Note: the PDK is modified. The flow below ran on IHP SG13G2 with a modified .lib file, in which the cells' delays, pin capacitances and power were randomly rescaled. The results are therefore not those of the original IHP SG13G2. The other PDK files (.lef, .gds, wire RC) are unchanged.

## src/rtl/keypad_pkg.sv

```systemverilog
// keypad_pkg: shared types and constants for the keypad scanner.
// Contents: FSM state enum, 16-entry key map indexed {row,col}, idle column pattern, key decode helper.
package keypad_pkg;

    typedef enum logic [1:0] {SCAN, DEBOUNCE, HELD} state_t;

    localparam logic [3:0] COLS_IDLE = 4'hF;

    localparam logic [3:0] KEY_MAP [16] = '{
        4'h1, 4'h2, 4'h3, 4'hA,
        4'h4, 4'h5, 4'h6, 4'hB,
        4'h7, 4'h8, 4'h9, 4'hC,
        4'hE, 4'h0, 4'hF, 4'hD
    };

    function automatic logic [3:0] key_code(input logic [1:0] row, input logic [1:0] col);
        return KEY_MAP[{row, col}];
    endfunction

endpackage

```

## src/rtl/keypad_scanner_if.sv

```systemverilog
// keypad_scanner_if: keypad matrix lines plus the digit/load strobe pair.
// Signals: cols (active-low columns), rows (active-low one-hot rows), digit (hex key code), load (1-cycle strobe).
// Modports: master = scanner side, slave = keypad/consumer side.
interface keypad_scanner_if;
    logic [3:0] cols;
    logic [3:0] rows;
    logic [3:0] digit;
    logic       load;

    modport master (input cols, output rows, output digit, output load);
    modport slave  (output cols, input rows, input digit, input load);
endinterface

```

## src/rtl/keypad_col_sync.sv

```systemverilog
// keypad_col_sync: 2-flop synchronizer bringing the asynchronous keypad columns into the clk domain.
// Ports: clk, reset (async, active high), cols (raw columns), cs (synchronized columns, reset to idle).
module keypad_col_sync
    import keypad_pkg::*;
(
    input  logic       clk,
    input  logic       reset,
    input  logic [3:0] cols,
    output logic [3:0] cs
);
    logic [3:0] meta;

    always_ff @(posedge clk or posedge reset) begin
        if (reset) begin
            meta <= COLS_IDLE;
            cs   <= COLS_IDLE;
        end else begin
            meta <= cols;
            cs   <= meta;
        end
    end
endmodule

```

## src/rtl/keypad_scanner.sv

```systemverilog
// keypad_scanner: scans a 4x4 keypad, debounces press and release, emits key code with a one-cycle load.
// Ports: clk, reset (async, active high), kp (master modport: cols in, rows/digit/load out).
module keypad_scanner
    import keypad_pkg::*;
#(
    parameter int SCAN_DIV        = 50000,
    parameter int DEBOUNCE_CYCLES = 500000
) (
    input logic              clk,
    input logic              reset,
    keypad_scanner_if.master kp
);
    localparam int CW = $clog2(SCAN_DIV > DEBOUNCE_CYCLES ? SCAN_DIV : DEBOUNCE_CYCLES) + 1;
    localparam logic [CW-1:0] DWELL_LAST = CW'(SCAN_DIV - 1);
    localparam logic [CW-1:0] DEB_LAST   = CW'(DEBOUNCE_CYCLES - 1);

    state_t        state, state_n;
    logic [CW-1:0] dwell, dwell_n, deb, deb_n;
    logic [1:0]    row, row_n, col, col_n, col_hit;
    logic [3:0]    cs, pat, pat_n, digit_q, digit_n;
    logic          load_q, load_n, single;

    keypad_col_sync u_sync (.clk(clk), .reset(reset), .cols(kp.cols), .cs(cs));

    assign single   = $countones(~cs) == 1;
    assign col_hit  = !cs[0] ? 2'd0 : !cs[1] ? 2'd1 : !cs[2] ? 2'd2 : 2'd3;
    assign kp.rows  = ~(4'b0001 << row);
    assign kp.digit = digit_q;
    assign kp.load  = load_q;

    always_ff @(posedge clk or posedge reset) begin
        if (reset) begin
            state   <= SCAN;
            dwell   <= '0;
            deb     <= '0;
            row     <= 2'd0;
            col     <= 2'd0;
            pat     <= COLS_IDLE;
            digit_q <= 4'h0;
            load_q  <= 1'b0;
        end else begin
            state   <= state_n;
            dwell   <= dwell_n;
            deb     <= deb_n;
            row     <= row_n;
            col     <= col_n;
            pat     <= pat_n;
            digit_q <= digit_n;
            load_q  <= load_n;
        end
    end

    // The row stays driven through DEBOUNCE and HELD so the latched pattern remains observable.
    always_comb begin
        state_n = state;
        dwell_n = dwell;
        deb_n   = deb;
        row_n   = row;
        col_n   = col;
        pat_n   = pat;
        digit_n = digit_q;
        load_n  = 1'b0;
        unique case (state)
            SCAN: begin
                if (dwell == DWELL_LAST) begin
                    dwell_n = '0;
                    if (single) begin
                        state_n = DEBOUNCE;
                        col_n   = col_hit;
                        pat_n   = cs;
                        deb_n   = '0;
                    end else begin
                        row_n = row + 2'd1;
                    end
                end else begin
                    dwell_n = dwell + 1'b1;
                end
            end
            DEBOUNCE: begin
                if (cs != pat) begin
                    state_n = SCAN;
                    dwell_n = '0;
                end else if (deb == DEB_LAST) begin
                    state_n = HELD;
                    digit_n = key_code(row, col);
                    load_n  = 1'b1;
                    deb_n   = '0;
                end else begin
                    deb_n = deb + 1'b1;
                end
            end
            HELD: begin
                if (cs != COLS_IDLE) begin
                    deb_n = '0;
                end else if (deb == DEB_LAST) begin
                    state_n = SCAN;
                    row_n   = row + 2'd1;
                    dwell_n = '0;
                    deb_n   = '0;
                end else begin
                    deb_n = deb + 1'b1;
                end
            end
            default: state_n = SCAN;
        endcase
    end
endmodule

```

## src/flat_wrapper.sv

```systemverilog
// flat-port wrapper written by rule: the top's interface ports become plain ports
module keypad_scanner_flat import keypad_pkg::*;
#(
    parameter int SCAN_DIV        = 50000,
    parameter int DEBOUNCE_CYCLES = 500000
)
  (clk, reset, kp_cols, kp_rows, kp_digit, kp_load);
  keypad_scanner_if kp_i ();
  input logic clk;
  input logic reset;
  input wire logic [$bits(kp_i.cols)-1:0] kp_cols;
  output wire logic [$bits(kp_i.rows)-1:0] kp_rows;
  output wire logic [$bits(kp_i.digit)-1:0] kp_digit;
  output wire logic [$bits(kp_i.load)-1:0] kp_load;
  assign kp_i.cols = kp_cols;
  assign kp_rows = kp_i.rows;
  assign kp_digit = kp_i.digit;
  assign kp_load = kp_i.load;
  keypad_scanner #(.SCAN_DIV(SCAN_DIV), .DEBOUNCE_CYCLES(DEBOUNCE_CYCLES)) u_core (.clk(clk), .reset(reset), .kp(kp_i));
endmodule
```

## config.mk

```make
export PLATFORM = ihp-sg13g2
export DESIGN_NAME = keypad_scanner_flat
export DESIGN_NICKNAME = d
export VERILOG_FILES = /design/src/rtl/keypad_pkg.sv /design/src/rtl/keypad_scanner_if.sv /design/src/rtl/keypad_col_sync.sv /design/src/rtl/keypad_scanner.sv /design/src/flat_wrapper.sv
export SDC_FILE = /design/constraint.sdc
export NUM_CORES = 1
export LEC_CHECK = 0
export BUFFER_PORTS_ARGS = -buffer_cell sg13g2_buf_2
export CORE_ASPECT_RATIO = 0.75
export CORE_MARGIN = 35
export CORE_UTILIZATION = 55
export CTS_BUF_LIST = sg13g2_buf_8
export CTS_CLUSTER_SIZE = 5
export DETAILED_ROUTE_END_ITERATION = 12
export LIB_FILES = /design/modified/sg13g2_stdcell_typ_1p20V_25C.lib
export PLACE_DENSITY_LB_ADDON = 0.05
export SLEW_MARGIN = 20
export SYNTH_ARGS = -nofsm -noshare
export SYNTH_HDL_FRONTEND = slang
export SYNTH_SLANG_ARGS = --single-unit
```

## constraint.sdc

```tcl
create_clock -name clk -period 1.8 [get_ports clk]
set_input_delay 0.27 -clock clk [delete_from_list [all_inputs] [get_ports clk]]
set_output_delay 0.27 -clock clk [all_outputs]
set_load 0.1 [all_outputs]
```

## ihp-sg13g2_excerpts/config.mk

```make
# Some lines of ihp-sg13g2/config.mk
# A value set with ?= is a default, which the design's own settings replace.
export DONT_USE_CELLS += \
sg13g2_lgcp_1 \
sg13g2_sighold \
sg13g2_slgcp_1 \
sg13g2_dfrbp_2
export MIN_ROUTING_LAYER    ?= Metal2
export MAX_ROUTING_LAYER    ?= Metal5
```

## ihp-sg13g2_excerpts/tech.lef

```lef
# Some lines of ihp-sg13g2/lef/sg13g2_tech.lef
LAYER Metal1
  TYPE ROUTING ;
  DIRECTION HORIZONTAL ;
  PITCH 0.42 ;
  WIDTH 0.16 ;
END Metal1
LAYER Metal2
  TYPE ROUTING ;
  DIRECTION VERTICAL ;
  PITCH 0.48 ;
  WIDTH 0.20 ;
END Metal2
LAYER Metal3
  TYPE ROUTING ;
  DIRECTION HORIZONTAL ;
  PITCH 0.42 ;
  WIDTH 0.20 ;
END Metal3
LAYER Metal4
  TYPE ROUTING ;
  DIRECTION VERTICAL ;
  PITCH 0.48 ;
  WIDTH 0.20 ;
END Metal4
LAYER Metal5
  TYPE ROUTING ;
  DIRECTION HORIZONTAL ;
  PITCH 0.42 ;
  WIDTH 0.20 ;
END Metal5
# Some lines of ihp-sg13g2/lef/sg13g2_stdcell.lef
SITE CoreSite
  CLASS CORE ;
  SIZE 0.48 BY 3.78 ;
END CoreSite
```

## ihp-sg13g2_excerpts/setRC.tcl

```tcl
# Some lines of ihp-sg13g2/setRC.tcl
# kohm/um and pF/um, for estimates until the routed wires are extracted.
set_layer_rc -layer Metal2 -resistance 2.53519E-03 -capacitance 1.69121E-04
set_layer_rc -layer Metal3 -resistance 1.54329E-03 -capacitance 1.82832E-04
set_layer_rc -layer Metal4 -resistance 6.31424E-04 -capacitance 1.66454E-04
set_layer_rc -layer Metal5 -resistance 6.84051E-04 -capacitance 8.57431E-05
set_wire_rc -signal -resistance 2.07259E-03 -capacitance 1.73072E-04
set_wire_rc -clock -resistance 2.48603E-03 -capacitance 1.44812E-04
```

## ihp-sg13g2_excerpts/modified/cells.lib

```liberty
/* modified .lib: these are not the original PDK's values */
/* An excerpt, not the whole library; the values are the modified ones that the flow read. Cells:
   for some kinds of gate, the type with the most total area after synthesis of the first run. It
   also covers part of the worst setup path after layout of the first run. Some of that path's arcs
   have their delay table, with only the index points near the path's slews and loads. Where several
   tables fit an arc's edges, the slowest sets its delay; tables that set no delay on this path are
   left out. The other tables are samples, cut to their first index points. Everything else is left
   out. */
/* /design/modified/sg13g2_stdcell_typ_1p20V_25C.lib (modified) */
library (sg13g2_stdcell_typ_1p20V_25C) {
  delay_model : table_lookup;
  capacitive_load_unit (1,pf);
  leakage_power_unit : "1pW";
  time_unit : "1ns";
  voltage_unit : "1V";
  nom_voltage : 1.2;
  power_lut_template (POWER_7x7ds1) {
    variable_1 : input_transition_time;
    variable_2 : total_output_net_capacitance;
  }
  lu_table_template (TIMING_DELAY_7x7ds1) {
    variable_1 : input_net_transition;
    variable_2 : total_output_net_capacitance;
  }
  power_lut_template (passive_POWER_7x1ds1) {
    variable_1 : input_transition_time;
  }
  cell (sg13g2_a21oi_1) {
    area : 9.072;
    cell_leakage_power : 85.8578;
    pin (Y) {
      direction : "output";
      function : "!((A1*A2)+B1)";
      max_capacitance : 0.3;
    }
    pin (A1) {
      direction : "input";
      capacitance : 0.00316462;
    }
    pin (A2) {
      direction : "input";
      capacitance : 0.00320196;
    }
    pin (B1) {
      direction : "input";
      capacitance : 0.0030222;
    }
  }
  cell (sg13g2_a221oi_1) {
    area : 14.5152;
    pin (Y) {
      direction : "output";
      function : "!((A1*A2)+(B1*B2)+C1)";
      max_capacitance : 0.3;
      timing () {
        related_pin : "B2";
        timing_sense : negative_unate;
        timing_type : combinational;
        when : "(A1 * !A2 * B1 * !C1)";
        cell_fall (TIMING_DELAY_7x7ds1) {
          index_1 ("0.0186, 0.0966");
          index_2 ("0.0234, 0.039");
          values ( \
            "0.0852886, 0.123281", \
            "0.107451, 0.14574" \
          );
        }
      }
    }
    pin (A1) {
      direction : "input";
      capacitance : 0.00311488;
    }
    pin (A2) {
      direction : "input";
      capacitance : 0.00315259;
    }
    pin (B1) {
      direction : "input";
      capacitance : 0.00307076;
    }
    pin (B2) {
      direction : "input";
      capacitance : 0.00317162;
    }
    pin (C1) {
      direction : "input";
      capacitance : 0.0029987;
    }
  }
  cell (sg13g2_and2_1) {
    area : 9.072;
    cell_leakage_power : 97.7031;
    pin (X) {
      direction : "output";
      function : "(A*B)";
      max_capacitance : 0.3;
      timing () {
        related_pin : "A";
        timing_sense : positive_unate;
        timing_type : combinational;
        cell_rise (TIMING_DELAY_7x7ds1) {
          index_1 ("0.0186, 0.0966, 0.174");
          index_2 ("0.001, 0.0234");
          values ( \
            "0.0457453, 0.0932066", \
            "0.0679562, 0.116089", \
            "0.0825316, 0.131235" \
          );
        }
      }
    }
    pin (A) {
      direction : "input";
      capacitance : 0.00266969;
    }
    pin (B) {
      direction : "input";
      capacitance : 0.00266293;
    }
  }
  cell (sg13g2_buf_1) {
    area : 7.2576;
    cell_leakage_power : 101.492;
    pin (X) {
      direction : "output";
      function : "A";
      max_capacitance : 0.3;
      timing () {
        related_pin : "A";
        timing_sense : positive_unate;
        timing_type : combinational;
        cell_fall (TIMING_DELAY_7x7ds1) {
          index_1 ("0.0186, 0.0966, 0.174");
          index_2 ("0.0234, 0.039");
          values ( \
            "0.0906284, 0.11993", \
            "0.119394, 0.148751", \
            "0.13731, 0.166758" \
          );
        }
      }
    }
    pin (A) {
      direction : "input";
      capacitance : 0.00217285;
    }
  }
  cell (sg13g2_dfrbpq_1) {
    area : 48.9888;
    cell_leakage_power : 393.097;
    pin (Q) {
      direction : "output";
      function : "IQ";
      max_capacitance : 0.3;
      timing () {
        related_pin : "CLK";
        timing_sense : non_unate;
        timing_type : rising_edge;
        cell_rise (TIMING_DELAY_7x7ds1) {
          index_1 ("0.0186, 0.0966");
          index_2 ("0.001, 0.0234, 0.039");
          values ( \
            "0.173506, 0.245927, 0.294008", \
            "0.21521, 0.288269, 0.336479" \
          );
        }
      }
    }
    pin (CLK) {
      direction : "input";
      capacitance : 0.00293586;
      internal_power () {
        rise_power (passive_POWER_7x1ds1) {
          index_1 ("0.0186, 0.0966");
          values ( \
            "0.00673855, 0.0065029" \
          );
        }
      }
    }
    pin (D) {
      direction : "input";
      capacitance : 0.0015048;
    }
    pin (RESET_B) {
      direction : "input";
      capacitance : 0.00539186;
    }
    ff (IQ,IQN) {
      clear : "RESET_B'";
      clocked_on : "CLK";
      next_state : "D";
    }
  }
  cell (sg13g2_inv_1) {
    area : 5.4432;
    cell_leakage_power : 76.8639;
    pin (Y) {
      direction : "output";
      function : "!(A)";
      max_capacitance : 0.3;
      timing () {
        related_pin : "A";
        timing_sense : negative_unate;
        timing_type : combinational;
        cell_rise (TIMING_DELAY_7x7ds1) {
          index_1 ("0.0186, 0.0966");
          index_2 ("0.001, 0.0234, 0.039");
          values ( \
            "0.0170687, 0.0704644, 0.106354", \
            "0.0330617, 0.105725, 0.143044" \
          );
        }
      }
    }
    pin (A) {
      direction : "input";
      capacitance : 0.00372769;
    }
  }
  cell (sg13g2_mux2_1) {
    area : 18.144;
    cell_leakage_power : 325.167;
    pin (X) {
      direction : "output";
      function : "(!S*A0)+(S*A1)";
      max_capacitance : 0.3;
      timing () {
        related_pin : "A0";
        timing_sense : positive_unate;
        timing_type : combinational;
        cell_rise (TIMING_DELAY_7x7ds1) {
          index_1 ("0.0186, 0.0966");
          index_2 ("0.001, 0.0234, 0.039");
          values ( \
            "0.0567666, 0.107509, 0.139404", \
            "0.0822841, 0.133266, 0.16523" \
          );
        }
      }
    }
    pin (A0) {
      direction : "input";
      capacitance : 0.00239127;
    }
    pin (A1) {
      direction : "input";
      capacitance : 0.00248076;
    }
    pin (S) {
      direction : "input";
      capacitance : 0.00434327;
    }
  }
  cell (sg13g2_nand2_1) {
    area : 7.2576;
    cell_leakage_power : 71.4961;
    pin (Y) {
      direction : "output";
      function : "!(A*B)";
      max_capacitance : 0.3;
      internal_power () {
        related_pin : "B";
        rise_power (POWER_7x7ds1) {
          index_1 ("0.0186, 0.0966, 0.174");
          index_2 ("0.001, 0.0234");
          values ( \
            "0.00105498, 0.00113478", \
            "0.000972477, 0.00106115", \
            "0.0010354, 0.0010278" \
          );
        }
      }
    }
    pin (A) {
      direction : "input";
      capacitance : 0.00354969;
    }
    pin (B) {
      direction : "input";
      capacitance : 0.00366309;
    }
  }
  cell (sg13g2_nand4_1) {
    area : 10.8864;
    pin (Y) {
      direction : "output";
      function : "!(A*B*C*D)";
      max_capacitance : 0.3;
      timing () {
        related_pin : "B";
        timing_sense : negative_unate;
        timing_type : combinational;
        cell_fall (TIMING_DELAY_7x7ds1) {
          index_1 ("0.0186, 0.0966, 0.174, 0.3294");
          index_2 ("0.001, 0.0234, 0.039");
          values ( \
            "0.0719354, 0.25169, 0.375247", \
            "0.0980755, 0.284037, 0.408201", \
            "0.116691, 0.314711, 0.439787", \
            "0.14359, 0.370496, 0.500793" \
          );
        }
      }
    }
    pin (A) {
      direction : "input";
      capacitance : 0.00353137;
    }
    pin (B) {
      direction : "input";
      capacitance : 0.00370272;
    }
    pin (C) {
      direction : "input";
      capacitance : 0.00372576;
    }
    pin (D) {
      direction : "input";
      capacitance : 0.00368919;
    }
  }
  cell (sg13g2_nor2_1) {
    area : 7.2576;
    cell_leakage_power : 91.2159;
    pin (Y) {
      direction : "output";
      function : "!(A+B)";
      max_capacitance : 0.3;
    }
    pin (A) {
      direction : "input";
      capacitance : 0.00301027;
    }
    pin (B) {
      direction : "input";
      capacitance : 0.00288987;
    }
  }
  cell (sg13g2_nor3_2) {
    area : 16.3296;
    pin (Y) {
      direction : "output";
      function : "!(A+B+C)";
      max_capacitance : 0.6;
      timing () {
        related_pin : "B";
        timing_sense : negative_unate;
        timing_type : combinational;
        cell_rise (TIMING_DELAY_7x7ds1) {
          index_1 ("0.0186, 0.0966");
          index_2 ("0.001, 0.0468, 0.078");
          values ( \
            "0.0414064, 0.172413, 0.260253", \
            "0.0571159, 0.191032, 0.279219" \
          );
        }
      }
    }
    pin (A) {
      direction : "input";
      capacitance : 0.00570209;
    }
    pin (B) {
      direction : "input";
      capacitance : 0.00569428;
    }
    pin (C) {
      direction : "input";
      capacitance : 0.00551613;
    }
  }
  cell (sg13g2_o21ai_1) {
    area : 9.072;
    cell_leakage_power : 113.976;
    pin (Y) {
      direction : "output";
      function : "!((A1+A2)*B1)";
      max_capacitance : 0.3;
      timing () {
        related_pin : "A1";
        timing_sense : negative_unate;
        timing_type : combinational;
        cell_rise (TIMING_DELAY_7x7ds1) {
          index_1 ("0.0186, 0.0966");
          index_2 ("0.001, 0.0234");
          values ( \
            "0.0474575, 0.158775", \
            "0.0676973, 0.181783" \
          );
        }
      }
      internal_power () {
        related_pin : "B1";
        rise_power (POWER_7x7ds1) {
          index_1 ("0.0186, 0.0966");
          index_2 ("0.001, 0.0234");
          values ( \
            "0.00131187, 0.00170969", \
            "0.00119306, 0.00152686" \
          );
        }
      }
    }
    pin (A1) {
      direction : "input";
      capacitance : 0.00306811;
    }
    pin (A2) {
      direction : "input";
      capacitance : 0.00303995;
    }
    pin (B1) {
      direction : "input";
      capacitance : 0.00292076;
    }
  }
  cell (sg13g2_or2_1) {
    area : 9.072;
    cell_leakage_power : 85.0223;
    pin (X) {
      direction : "output";
      function : "(A+B)";
      max_capacitance : 0.3;
      timing () {
        related_pin : "A";
        timing_sense : positive_unate;
        timing_type : combinational;
        cell_fall (TIMING_DELAY_7x7ds1) {
          index_1 ("0.0186, 0.0966");
          index_2 ("0.0234, 0.039, 0.0648");
          values ( \
            "0.107016, 0.131515, 0.170806", \
            "0.127539, 0.15206, 0.191423" \
          );
        }
      }
    }
    pin (A) {
      direction : "input";
      capacitance : 0.00266625;
    }
    pin (B) {
      direction : "input";
      capacitance : 0.00248089;
    }
  }
  cell (sg13g2_xnor2_1) {
    area : 14.5152;
    cell_leakage_power : 175.29;
    pin (Y) {
      direction : "output";
      function : "!(A^B)";
      max_capacitance : 0.3;
      timing () {
        related_pin : "A";
        timing_sense : non_unate;
        timing_type : combinational;
        cell_rise (TIMING_DELAY_7x7ds1) {
          index_1 ("0.0186, 0.0966");
          index_2 ("0.001, 0.0234");
          values ( \
            "0.0320937, 0.109985", \
            "0.0483433, 0.128964" \
          );
        }
      }
    }
    pin (A) {
      direction : "input";
      capacitance : 0.00562179;
    }
    pin (B) {
      direction : "input";
      capacitance : 0.00508831;
    }
  }
}
```

Results with the modified .lib:
# Use of the excerpt's cells after synthesis of the first run
[synth_cells_by_type]
columns = ["lib_cell", "count", "total_area_um2"]
rows = [
  ["dfrbpq_1", 63, 3086.3],
  ["o21ai_1", 67, 607.8],
  ["nand2_1", 35, 254.0],
  ["a21oi_1", 18, 163.3],
  ["mux2_1", 9, 163.3],
  ["nor2_1", 21, 152.4],
  ["and2_1", 15, 136.1],
  ["xnor2_1", 8, 116.1],
  ["nand4_1", 10, 108.9],
  ["buf_1", 12, 87.1],
  ["inv_1", 15, 81.6],
  ["or2_1", 5, 45.4],
  ["a221oi_1", 3, 43.5],
  ["nor3_2", 2, 32.7],
  ["types not in the excerpt (20)", 114, 1248.0],
  ["all cells", 397, 6326.5],
]

# Worst setup path after layout of the first run, arc by arc
# Loads are pin plus wire capacitance. Wire resistance can move a delay away from a plain table lookup.
[layout_path_start]
path_kind = "reg-to-reg"
launch_clock_arrival_ns = 0.1790
[layout_path_arcs]
columns = ["lib_cell", "pins", "edge_in_out", "wire_delay_in_ns", "in_slew_ns", "output_load_pF", "cell_delay_ns", "t_out_ns"]
rows = [
  ["dfrbpq_1", "CLK to Q", "rise to rise", 0.0000, 0.0219, 0.0317, 0.2729, 0.4519],
  ["nand4_1", "B to Y", "rise to fall", 0.0006, 0.1487, 0.0244, 0.3125, 0.7651],
  ["or2_2", "A to X", "fall to fall", 0.0006, 0.2986, 0.0136, 0.1548, 0.9204],
  ["nor3_2", "B to Y", "fall to rise", 0.0001, 0.0358, 0.0176, 0.0924, 1.0129],
  ["a221oi_1", "B2 to Y", "rise to fall", 0.0003, 0.0952, 0.0314, 0.1264, 1.1397],
  ["buf_1", "A to X", "fall to fall", 0.0006, 0.1395, 0.0284, 0.1384, 1.2787],
  ["or2_1", "A to X", "fall to fall", 0.0002, 0.0796, 0.0363, 0.1430, 1.4220],
  ["o21ai_1", "A1 to Y", "fall to rise", 0.0006, 0.0849, 0.0051, 0.0854, 1.5080],
]
[layout_path_end]
arrival_time_ns = 1.5080
t_required_ns = 1.8430
path_slack_ns = 0.3350

Results with the modified .lib:
==> results.md, run 1 <==
Run status:
- The flow ran to the end, but the final reports show violations.
- The checks that failed: fanout limit.

Routing:
- The DRC violation count after routing is 0.
- Summed over all layers, the routed wires come to 10.72 mm.
- The iteration count of the initial detailed-routing pass is 5.
- In the routed layout, each cell is associated on average with a via count of approximately 6.7.
- Once detail routing completed, the nets flagged for antenna violations numbered 0.
- The wire length per cell after detailed routing is ~25 microns.
- For this block, the initial DRC count from the detailed router was about 170.
- The via count of the routed design is ~2900.

Clock tree:
- After clock tree synthesis, the clock-pin slew on the worst setup and hold paths is approximately 0.02 ns.
- The count of hold buffers inserted by post-cts repair is 0.
- In this run the post-CTS setup repair buffer count came out at 0.
- The clock net in this run drives a total of 63 sinks.
- The post-cts sizing count is 0.
- The clock tree from TritonCTS is built.
- The clock latency on the worst-skew pair is 0.18 ns.
- The H-tree generated during clock tree synthesis spans 4 levels.
- Buffers inserted during clock tree synthesis total 17.
- The library cell used as clock root buffer is sg13g2_buf_8.
- In this run the deepest clock path goes through 2 buffers.

Power:
- Across the VDD grid, the largest voltage drop is approximately 0.0053 V.
- For this design the static power due to leakage is between 200 and 250 nW.
- Dividing total power by cell area gives a power density of slightly above 300 mW/mm^2.

Logic synthesis:
- The share of the synthesized area in the top cell type is 0.4878.
- After synthesis, the netlist uses 34 different library cells.
- The total nets after synthesis is approximately 400.
- After synthesis the cells add up to approximately 0.0063 sq mm.
- The cell type with the largest total area after synthesis is sg13g2_dfrbpq_1.
- For this run, the number of Yosys warnings is 1.
- In this run, synthesis produced a sequential element count of 63.
- The share of the Yosys chip area taken by registers is 0.4878.
- In the synthesized netlist, the cells that appear most often are sg13g2_o21ai_1 (67), sg13g2_dfrbpq_1 (63), sg13g2_nand2_1 (35).
- After synthesis, the mean cell area works out to 15.94 sq um.
- By area the synthesized netlist is led by sg13g2_dfrbpq_1 (49%), sg13g2_o21ai_1 (9.6%), sg13g2_nand2_1 (4.0%).
- In the synthesized netlist the dominant register cell turns out to be sg13g2_dfrbpq_1.
- The synthesized instance count is approximately 400.
- The library cell with the highest instance count after synthesis is sg13g2_o21ai_1.

Placement:
- Summing all placed instances gives a cell area of 0.006443 sq mm.
- The count of buffers from port buffering is 14.
- The congestion estimate from routability-driven global placement came to between 0.4 and 0.5.
- The placed wire-length estimate after detailed placement is roughly 8 mm.
- After detailed placement, the design holds a cell count of 414.

Final layout:
- The filler cell count is approximately 530.
- In the final design database the tool counted 439 nets.
- The relative area change from synthesis to final layout is 8.259%.
- The repair_antennas step left the layout with diodes totalling 0.
- The final standard cell area without fillers is a little under 0.007 sq mm.
- Excluding fillers, the count of instances in the completed layout stands at roughly 430.
- The utilization after layout is 0.6386.
- In the final layout, the share of cells above drive strength 1 is 0.09259.

STA:
- The pin slew with the least headroom to its limit is between 0.3 and 0.4 ns.
- Static timing analysis puts the maximum clock frequency at about 700 MHz.
- Headroom to the max-slew limit came out at 0.8475.
- The clock arrives with roughly 0.0099 ns of skew.
- Of the available clock period, the critical path in the final layout requires 0.8139.
- For the finished layout, the period the worst path requires is approximately 1.5 ns.
- The total of endpoints with negative setup slack in the final report is 0.
- In the final timing run, aggregate negative setup slack is 0 ns.
- The max-fanout violation count is 1.
- The final-report max-slew violation count came to 0.
- Setup repair after global routing left no endpoint under its margin.
- The number of endpoints with negative hold slack in the final report is 0.

Floorplan:
- The area of the placeable core is 0.01072 sq mm.
- The number of core rows is 23.
- The initial core utilization is 0.5899.
- During I/O placement, the number of pins put on the boundary was 15.
- The flow inserted 0 tap cells.
- The floorplan step set the die height to about 160 microns.
- The area of the die is 0.03157 sq mm.
- The horizontal die dimension is just under 200 microns.

Min path:
- The worst hold path passes through 2 cells.
- The terminating pin of the worst hold path is u_core.u_sync.meta[1].
- The worst hold path belongs to the class in2reg.
- In this run the most critical hold path is launched from kp_cols[1].

Critical path:
- The critical path startpoint category is a flop.
- The largest individual stage delay along the critical path comes from the cell sg13g2_nand4_1.
- The largest stage delay on the critical path is ~0.31 ns.
- The worst-case reg-to-reg path depth is 7.
- The worst setup path is of the reg2reg kind.
- The worst register-to-register path ends at u_core.deb[5].
- The arrival time at the worst endpoint is 1.51 ns.
- The critical path goes through nand4_1 > or2_2 > nor3_2 > a221oi_1 > buf_1 > or2_1 > o21ai_1.
- The endpoint class of the critical path is a flop.
- The maximum fanout along the worst path is 7.
- The register-to-register path setup slack is about 0.34 ns.
- STA puts the critical path data required time at ~1.8 ns.
- The launch instance of the worst register-to-register path is u_core.dwell[1].

Global route:
- The total global-route track usage is 0.04674.
- Entering global routing, the biggest net connects 17 pins.
- The first global-routing pass estimated 17.06 mm of wire.
- The initial antenna violation count is 0.
- The number of global-route vias before repair is 2892.
- The residual overflow from global routing is 0.

Run:
- The count of max-cap constraint violations is 0.
-- final cells by class --
type / instances / area (sq um) / area share
Inverter: 15 / 81.65 / 0.01192
Timing Repair Buffer: 38 / 304.8 / 0.04450
Multi-Input combinational cell: 298 / 2970 / 0.4336
Clock buffer: 17 / 401.0 / 0.05854
Clock inverter: 1 / 5.443 / 0.0007947
Sequential cell: 63 / 3086 / 0.4506
-- worst max path at each step --
| stage | start | slack, ns | cells past startpoint | to |
|---|---|---|---|---|
| after floorplan | reset | 0.31 | 1 | u_core.col[0] |
| after global placement | u_core.dwell[0] | 0.39 | 7 | u_core.deb[5] |
| after detailed placement | u_core.dwell[0] | 0.35 | 7 | u_core.deb[5] |
| after CTS | u_core.dwell[1] | 0.35 | 7 | u_core.deb[5] |
| after global routing | u_core.dwell[0] | 0.25 | 7 | u_core.deb[5] |
| final | u_core.dwell[1] | 0.34 | 7 | u_core.deb[5] |
-- worst max-delay path, delay by kind of cell (launching register included) --
family                 cells  cell delay [ns]
buffers and inverters      1             0.14
AND/OR/NAND/NOR            4             0.69
flip-flops                 1             0.27
AO/OA/AOI/OAI              2             0.22
-- power by group --
| group | internal [mW] | switching (mW) | total, mW |
|---|---|---|---|
| combinational | 0.00988 | 0.0261 | 0.0361 |
| sequential | 1.15 | 0.00534 | 1.16 |
| clock | 0.523 | 0.390 | 0.913 |
| total | 1.69 | 0.421 | 2.11 |
-- metal layers --
| metal | global-route usage | wire length, microns | vias up |
|---|---|---|---|
| Metal4 | 0.0002769 | 258 | 0 |
| Metal1 | - | - | 1522 |
| Metal5 | 0 | 0 | - |
| Metal3 | 0.09949 | 6034 | 62 |
| Metal2 | 0.08513 | 4421 | 1302 |
-- metrics by stage --
stage               hold WS, ns  total power, mW  setup slack, ns
floorplan                0.2047            1.189           0.3101
global placement         0.2054            1.203           0.3945
detailed placement       0.2078            1.204           0.3522
CTS                      0.1725            2.128           0.3467
global route             0.1657            2.187           0.2540
finish                   0.1875            2.108           0.3350
-- cells by family after synthesis --
logic type | count (synthesis) | synth area share
AOI/OAI and AO/OA | 101 | 0.1528
and+or+nand+nor | 173 | 0.2564
muxes | 9 | 0.02581
DFF | 63 | 0.4878
buffers and inverters | 36 | 0.04273
xor gates and xnor gates | 15 | 0.03441
-- flip-flops by register name (all words and copies together) (netlist names) --
| register | flops |
|---|---|
| u_core.deb | 20 |
| u_core.dwell | 20 |
| u_core.kp.digit | 4 |
| u_core.pat | 4 |
| u_core.u_sync.cs | 4 |
| u_core.u_sync.meta | 4 |
| u_core.col | 2 |
| u_core.row | 2 |
| u_core.state | 2 |
| u_core.kp.load | 1 |
-- cell usage in the layout, fill, tap and decap left out, drive strengths merged --
cell type | synthesis | layout
a21oi | 18 | 18
nand2 | 36 | 36
dfrbpq | 63 | 63
xnor2 | 8 | 8
nor2b | 8 | 8
inv | 15 | 16
nand2b | 14 | 14
and4 | 4 | 4
or3 | 2 | 2
xor2 | 7 | 7
nand3 | 24 | 24
o21ai | 67 | 67
a22oi | 7 | 7
nor4 | 10 | 10
a21o | 6 | 6
buf | 21 | 55
a221oi | 3 | 3
and2 | 15 | 15
nor2 | 21 | 21
nand4 | 10 | 10
or2 | 6 | 6
mux2 | 9 | 9
or4 | 3 | 3
nand3b | 4 | 4
and3 | 5 | 5
nor3 | 11 | 11
Note: power is estimated with default switching activity, not from simulation.
==> run 2, diff against run 1 <==
==> constraint.sdc (replaced) <==
create_clock -name clk -period 1.2 [get_ports clk]
set_input_delay 0.18 -clock clk [delete_from_list [all_inputs] [get_ports clk]]
set_output_delay 0.18 -clock clk [all_outputs]
set_load 0.1 [all_outputs]
Results with the modified .lib:
==> results.md, run 2 (same netlist as run 1, synthesis figures left out) <==
Final layout:
- The largest registers in the layout are u_core.deb x20, u_core.dwell x20.
- The fraction of layout instances using a drive strength above 1 came to 0.1168 (+0.02418).
- The utilization after layout was 0.6715 (+0.03282).
- The most common library cell in the layout ignoring fill and taps is sg13g2_o21ai_1.
- The non-filler instance count after layout is 471 (+9.0%).
- The antenna cell count is 0 (unchanged).
- The final standard cell area without fillers was 0.007201 sq mm (+5.1%).
- Compared with the post-synthesis result, the final layout area differs by 13.82%.
- The final-stage net count came to 478 (+8.9%).
- In the layout the commonest cells are sg13g2_o21ai_1 (67), sg13g2_dfrbpq_1 (58), sg13g2_buf_1 (53).

Clock tree:
- The maximum clock path buffer count was 2 (unchanged).
- The post-cts sizing count is 0 (unchanged).
- The count of hold buffers inserted by post-cts repair came to 0 (unchanged).
- The clock input transition at the sequential cells of the worst setup and hold paths is 0.02 ns (about the same).
- The library cell used as clock root buffer is sg13g2_buf_8.
- The clock latency on the worst-skew pair is 0.18 ns (about the same).
- The total setup buffers inserted after CTS came to 0 (unchanged).
- The clock net sink count was 63 (unchanged).
- The number of buffers inserted during clock tree synthesis is 17 (unchanged).
- The H-tree depth is 4 (unchanged).
- The clock tree from TritonCTS is built.

Critical path:
- Tracing the worst setup path back leads to its startpoint at u_core.u_sync.cs[3].
- The arrival time at the worst endpoint came to 1.21 ns (-0.30 ns).
- The maximum fanout along the worst path is 8 (+1).
- The family with the most delay on the worst path is buffers and inverters.
- Following the worst setup path forward leads to its endpoint at u_core.dwell[2].
- The worst endpoint required time is 1.25 ns (-0.59 ns).
- The number of buffer and inverter stages on the critical path is 3 (+2).
- The cell at the slowest stage of the critical path is sg13g2_dfrbpq_1.
- The worst-case reg-to-reg path depth is 8 (+1).
- The number of gates on the worst path with buffers counted is 8 (+1).
- The critical path startpoint category is a flop.
- The endpoint class of the critical path is a flop.
- The critical path class is reg2reg.
- The largest stage delay on the critical path is 0.21 ns (-0.10 ns).
- In this run the critical register-to-register path is captured at u_core.dwell[2].
- The launch instance of the worst register-to-register path is u_core.u_sync.cs[3].
- The register-to-register path setup slack is 0.04 ns (-0.29 ns).
- The critical path goes through buf_1 > nor4_1 > buf_1 > and4_1 > o21ai_1 > buf_1 > o21ai_1 > o21ai_1.

Global route:
- The initial antenna violation count is 0 (unchanged).
- After global routing, the most crowded layer is Metal2.
- The total global-route track usage is 0.04862 (+0.001883).
- The Metal3 usage is 0.09672 (-0.002773).
- The wire length of the first global-routing pass was 17.73 mm (+3.9%).
- The Metal4 track demand over resource is 0 (-0.0002769).
- The residual overflow from global routing is 0 (unchanged).
- The maximum number of pins on one net before global-route repair came to 17 (unchanged).
- The Metal2 track demand over resource is 0.09731 (+0.01218).
- The number of global-route vias before repair was 2995 (+3.6%).

Run status:
- The final reports fail on fanout limit.
- The run finished, with violations left.

Power:
- The leakage power was 227.3 nW (-9.0%).
- The areal power density over the cells is 440.2 mW/mm^2 (+43%).
- The maximum ir drop on the vdd rail is 0.006829 V (+28%).
- The post-layout total power came to 3.170 mW (+50%).

STA:
- The final period demand of the worst path was 1.159 ns (-0.3062 ns).
- The number of endpoints with negative hold slack in the final report is 0 (unchanged).
- The worst slew margin relative to its limit is 0.9074 (+0.05990).
- The max-fanout violation count was 1 (unchanged).
- The setup slack of the critical path after layout is 0.04119 ns (-0.2938 ns).
- The pin slew with the least headroom to its limit was 0.2321 ns (-0.1502 ns).
- Setup repair after global routing could not meet its margin everywhere.
- The upper clock frequency limit came to 863.0 MHz (+26%).
- The final-report max-slew violation count came to 0 (unchanged).
- The final cycle utilization of the critical path is 0.9657 (+0.1518).
- The total of endpoints with negative setup slack in the final report is 0 (unchanged).
- The clock skew is 0.003873 ns (-0.006076 ns).

Floorplan:
- The horizontal die dimension was 193.8 microns (unchanged).
- The height of the die is 162.9 microns (unchanged).
- The inserted tap cell count is 0 (unchanged).
- The number of core rows is 23 (unchanged).
- The area of the die is 0.03157 sq mm (unchanged).
- The area of the placeable core is 0.01072 sq mm (unchanged).
- The top-level I/O count is 15 (unchanged).
- The initial core utilization is 0.5899 (unchanged).

Routing:
- The post-detailed-routing wire length is 11.13 mm (+3.9%).
- The count of nets left with antenna violations after detail routing was 0 (unchanged).
- The vias per cell is 6.352 (-4.9%).
- The number of design-rule violations left by the first detailed-router iteration was 168 (+1.2%).
- The via count of the routed design is 2992 (+3.7%).
- The DRC violation count after routing is 0 (unchanged).
- The wire length per cell after detailed routing is 23.64 microns (-4.7%).
- The iteration count of the initial detailed-routing pass is 4 (-1).

Placement:
- The placed standard-cell area is 0.006782 sq mm (+5.3%).
- The worst setup slack before clock tree synthesis was 0.04137 ns (-0.3108 ns).
- The final estimated routing congestion in global placement is 0.4907 (unchanged).
- The count of buffers from port buffering came to 14 (unchanged).
- The placed wire-length estimate after detailed placement came to 8.482 mm (+4.9%).
- The number of placed instances with taps included is 453 (+9.4%).

Min path:
- The type of the most critical hold path is in2reg.

Run:
- The count of max-cap constraint violations came to 0 (unchanged).
==> run 2: cell types whose count changed in the layout (fill, tap and decap cells not counted) <==
cell	delta
sg13g2_buf_8	+2
sg13g2_nand2_2	+1
sg13g2_dfrbpq_2	+5
sg13g2_dfrbpq_1	-5
sg13g2_buf_4	+2
sg13g2_buf_2	+4
sg13g2_inv_1	-1
sg13g2_nand2_1	-1
sg13g2_buf_1	+31
sg13g2_inv_2	+1
==> run 2: where the power goes <==
group / internal [mW] / switching (mW) / total (mW)
registers: 1.73 / 0.00518 / 1.74
logic: 0.0192 / 0.0439 / 0.0631
clock network: 0.785 / 0.585 / 1.37
total: 2.54 / 0.634 / 3.17
==> run 2: how the worst min path moves through the flow <==
stage	end	slack, ns	start	cells past startpoint
2_1_floorplan	u_core.u_sync.cs[0]	0.20	u_core.u_sync.meta[0]	0
3_3_place_gp	u_core.u_sync.cs[1]	0.21	u_core.u_sync.meta[1]	0
3_5_place_dp	u_core.u_sync.cs[2]	0.21	u_core.u_sync.meta[2]	0
4_1_cts	u_core.u_sync.meta[3]	0.08	kp_cols[3]	2
5_1_grt	u_core.u_sync.meta[3]	0.08	kp_cols[3]	2
6_report	u_core.u_sync.meta[3]	0.1	kp_cols[3]	2
==> run 2: final cells by class <==
type / instances / area, sq um
clock inverters: 1 / 5.443
clock buffers: 17 / 401.0
fillers: 545 / 3524
flip-flops and latches: 63 / 3095
multi-input cells: 298 / 2974
repair buffers: 77 / 642.3
inverters: 15 / 83.46
==> run 2: per-layer routing <==
layer / vias up / share of wire / wire length (microns)
Metal5: - / 0.0023 / 26
Metal3: 38 / 0.55 / 6090
Metal4: 5 / 0.013 / 147
Metal2: 1351 / 0.44 / 4869
Metal1: 1598 / - / -
==> run 2: through the flow <==
| stage | TNS (ns) | hold WS (ns) |
|---|---|---|
| after floorplan | 0 | 0.2047 |
| after global placement | 0 | 0.2061 |
| after detailed placement | 0 | 0.2054 |
| after CTS | 0 | 0.08388 |
| after global routing | -0.05204 | 0.07987 |
| final | 0 | 0.09591 |
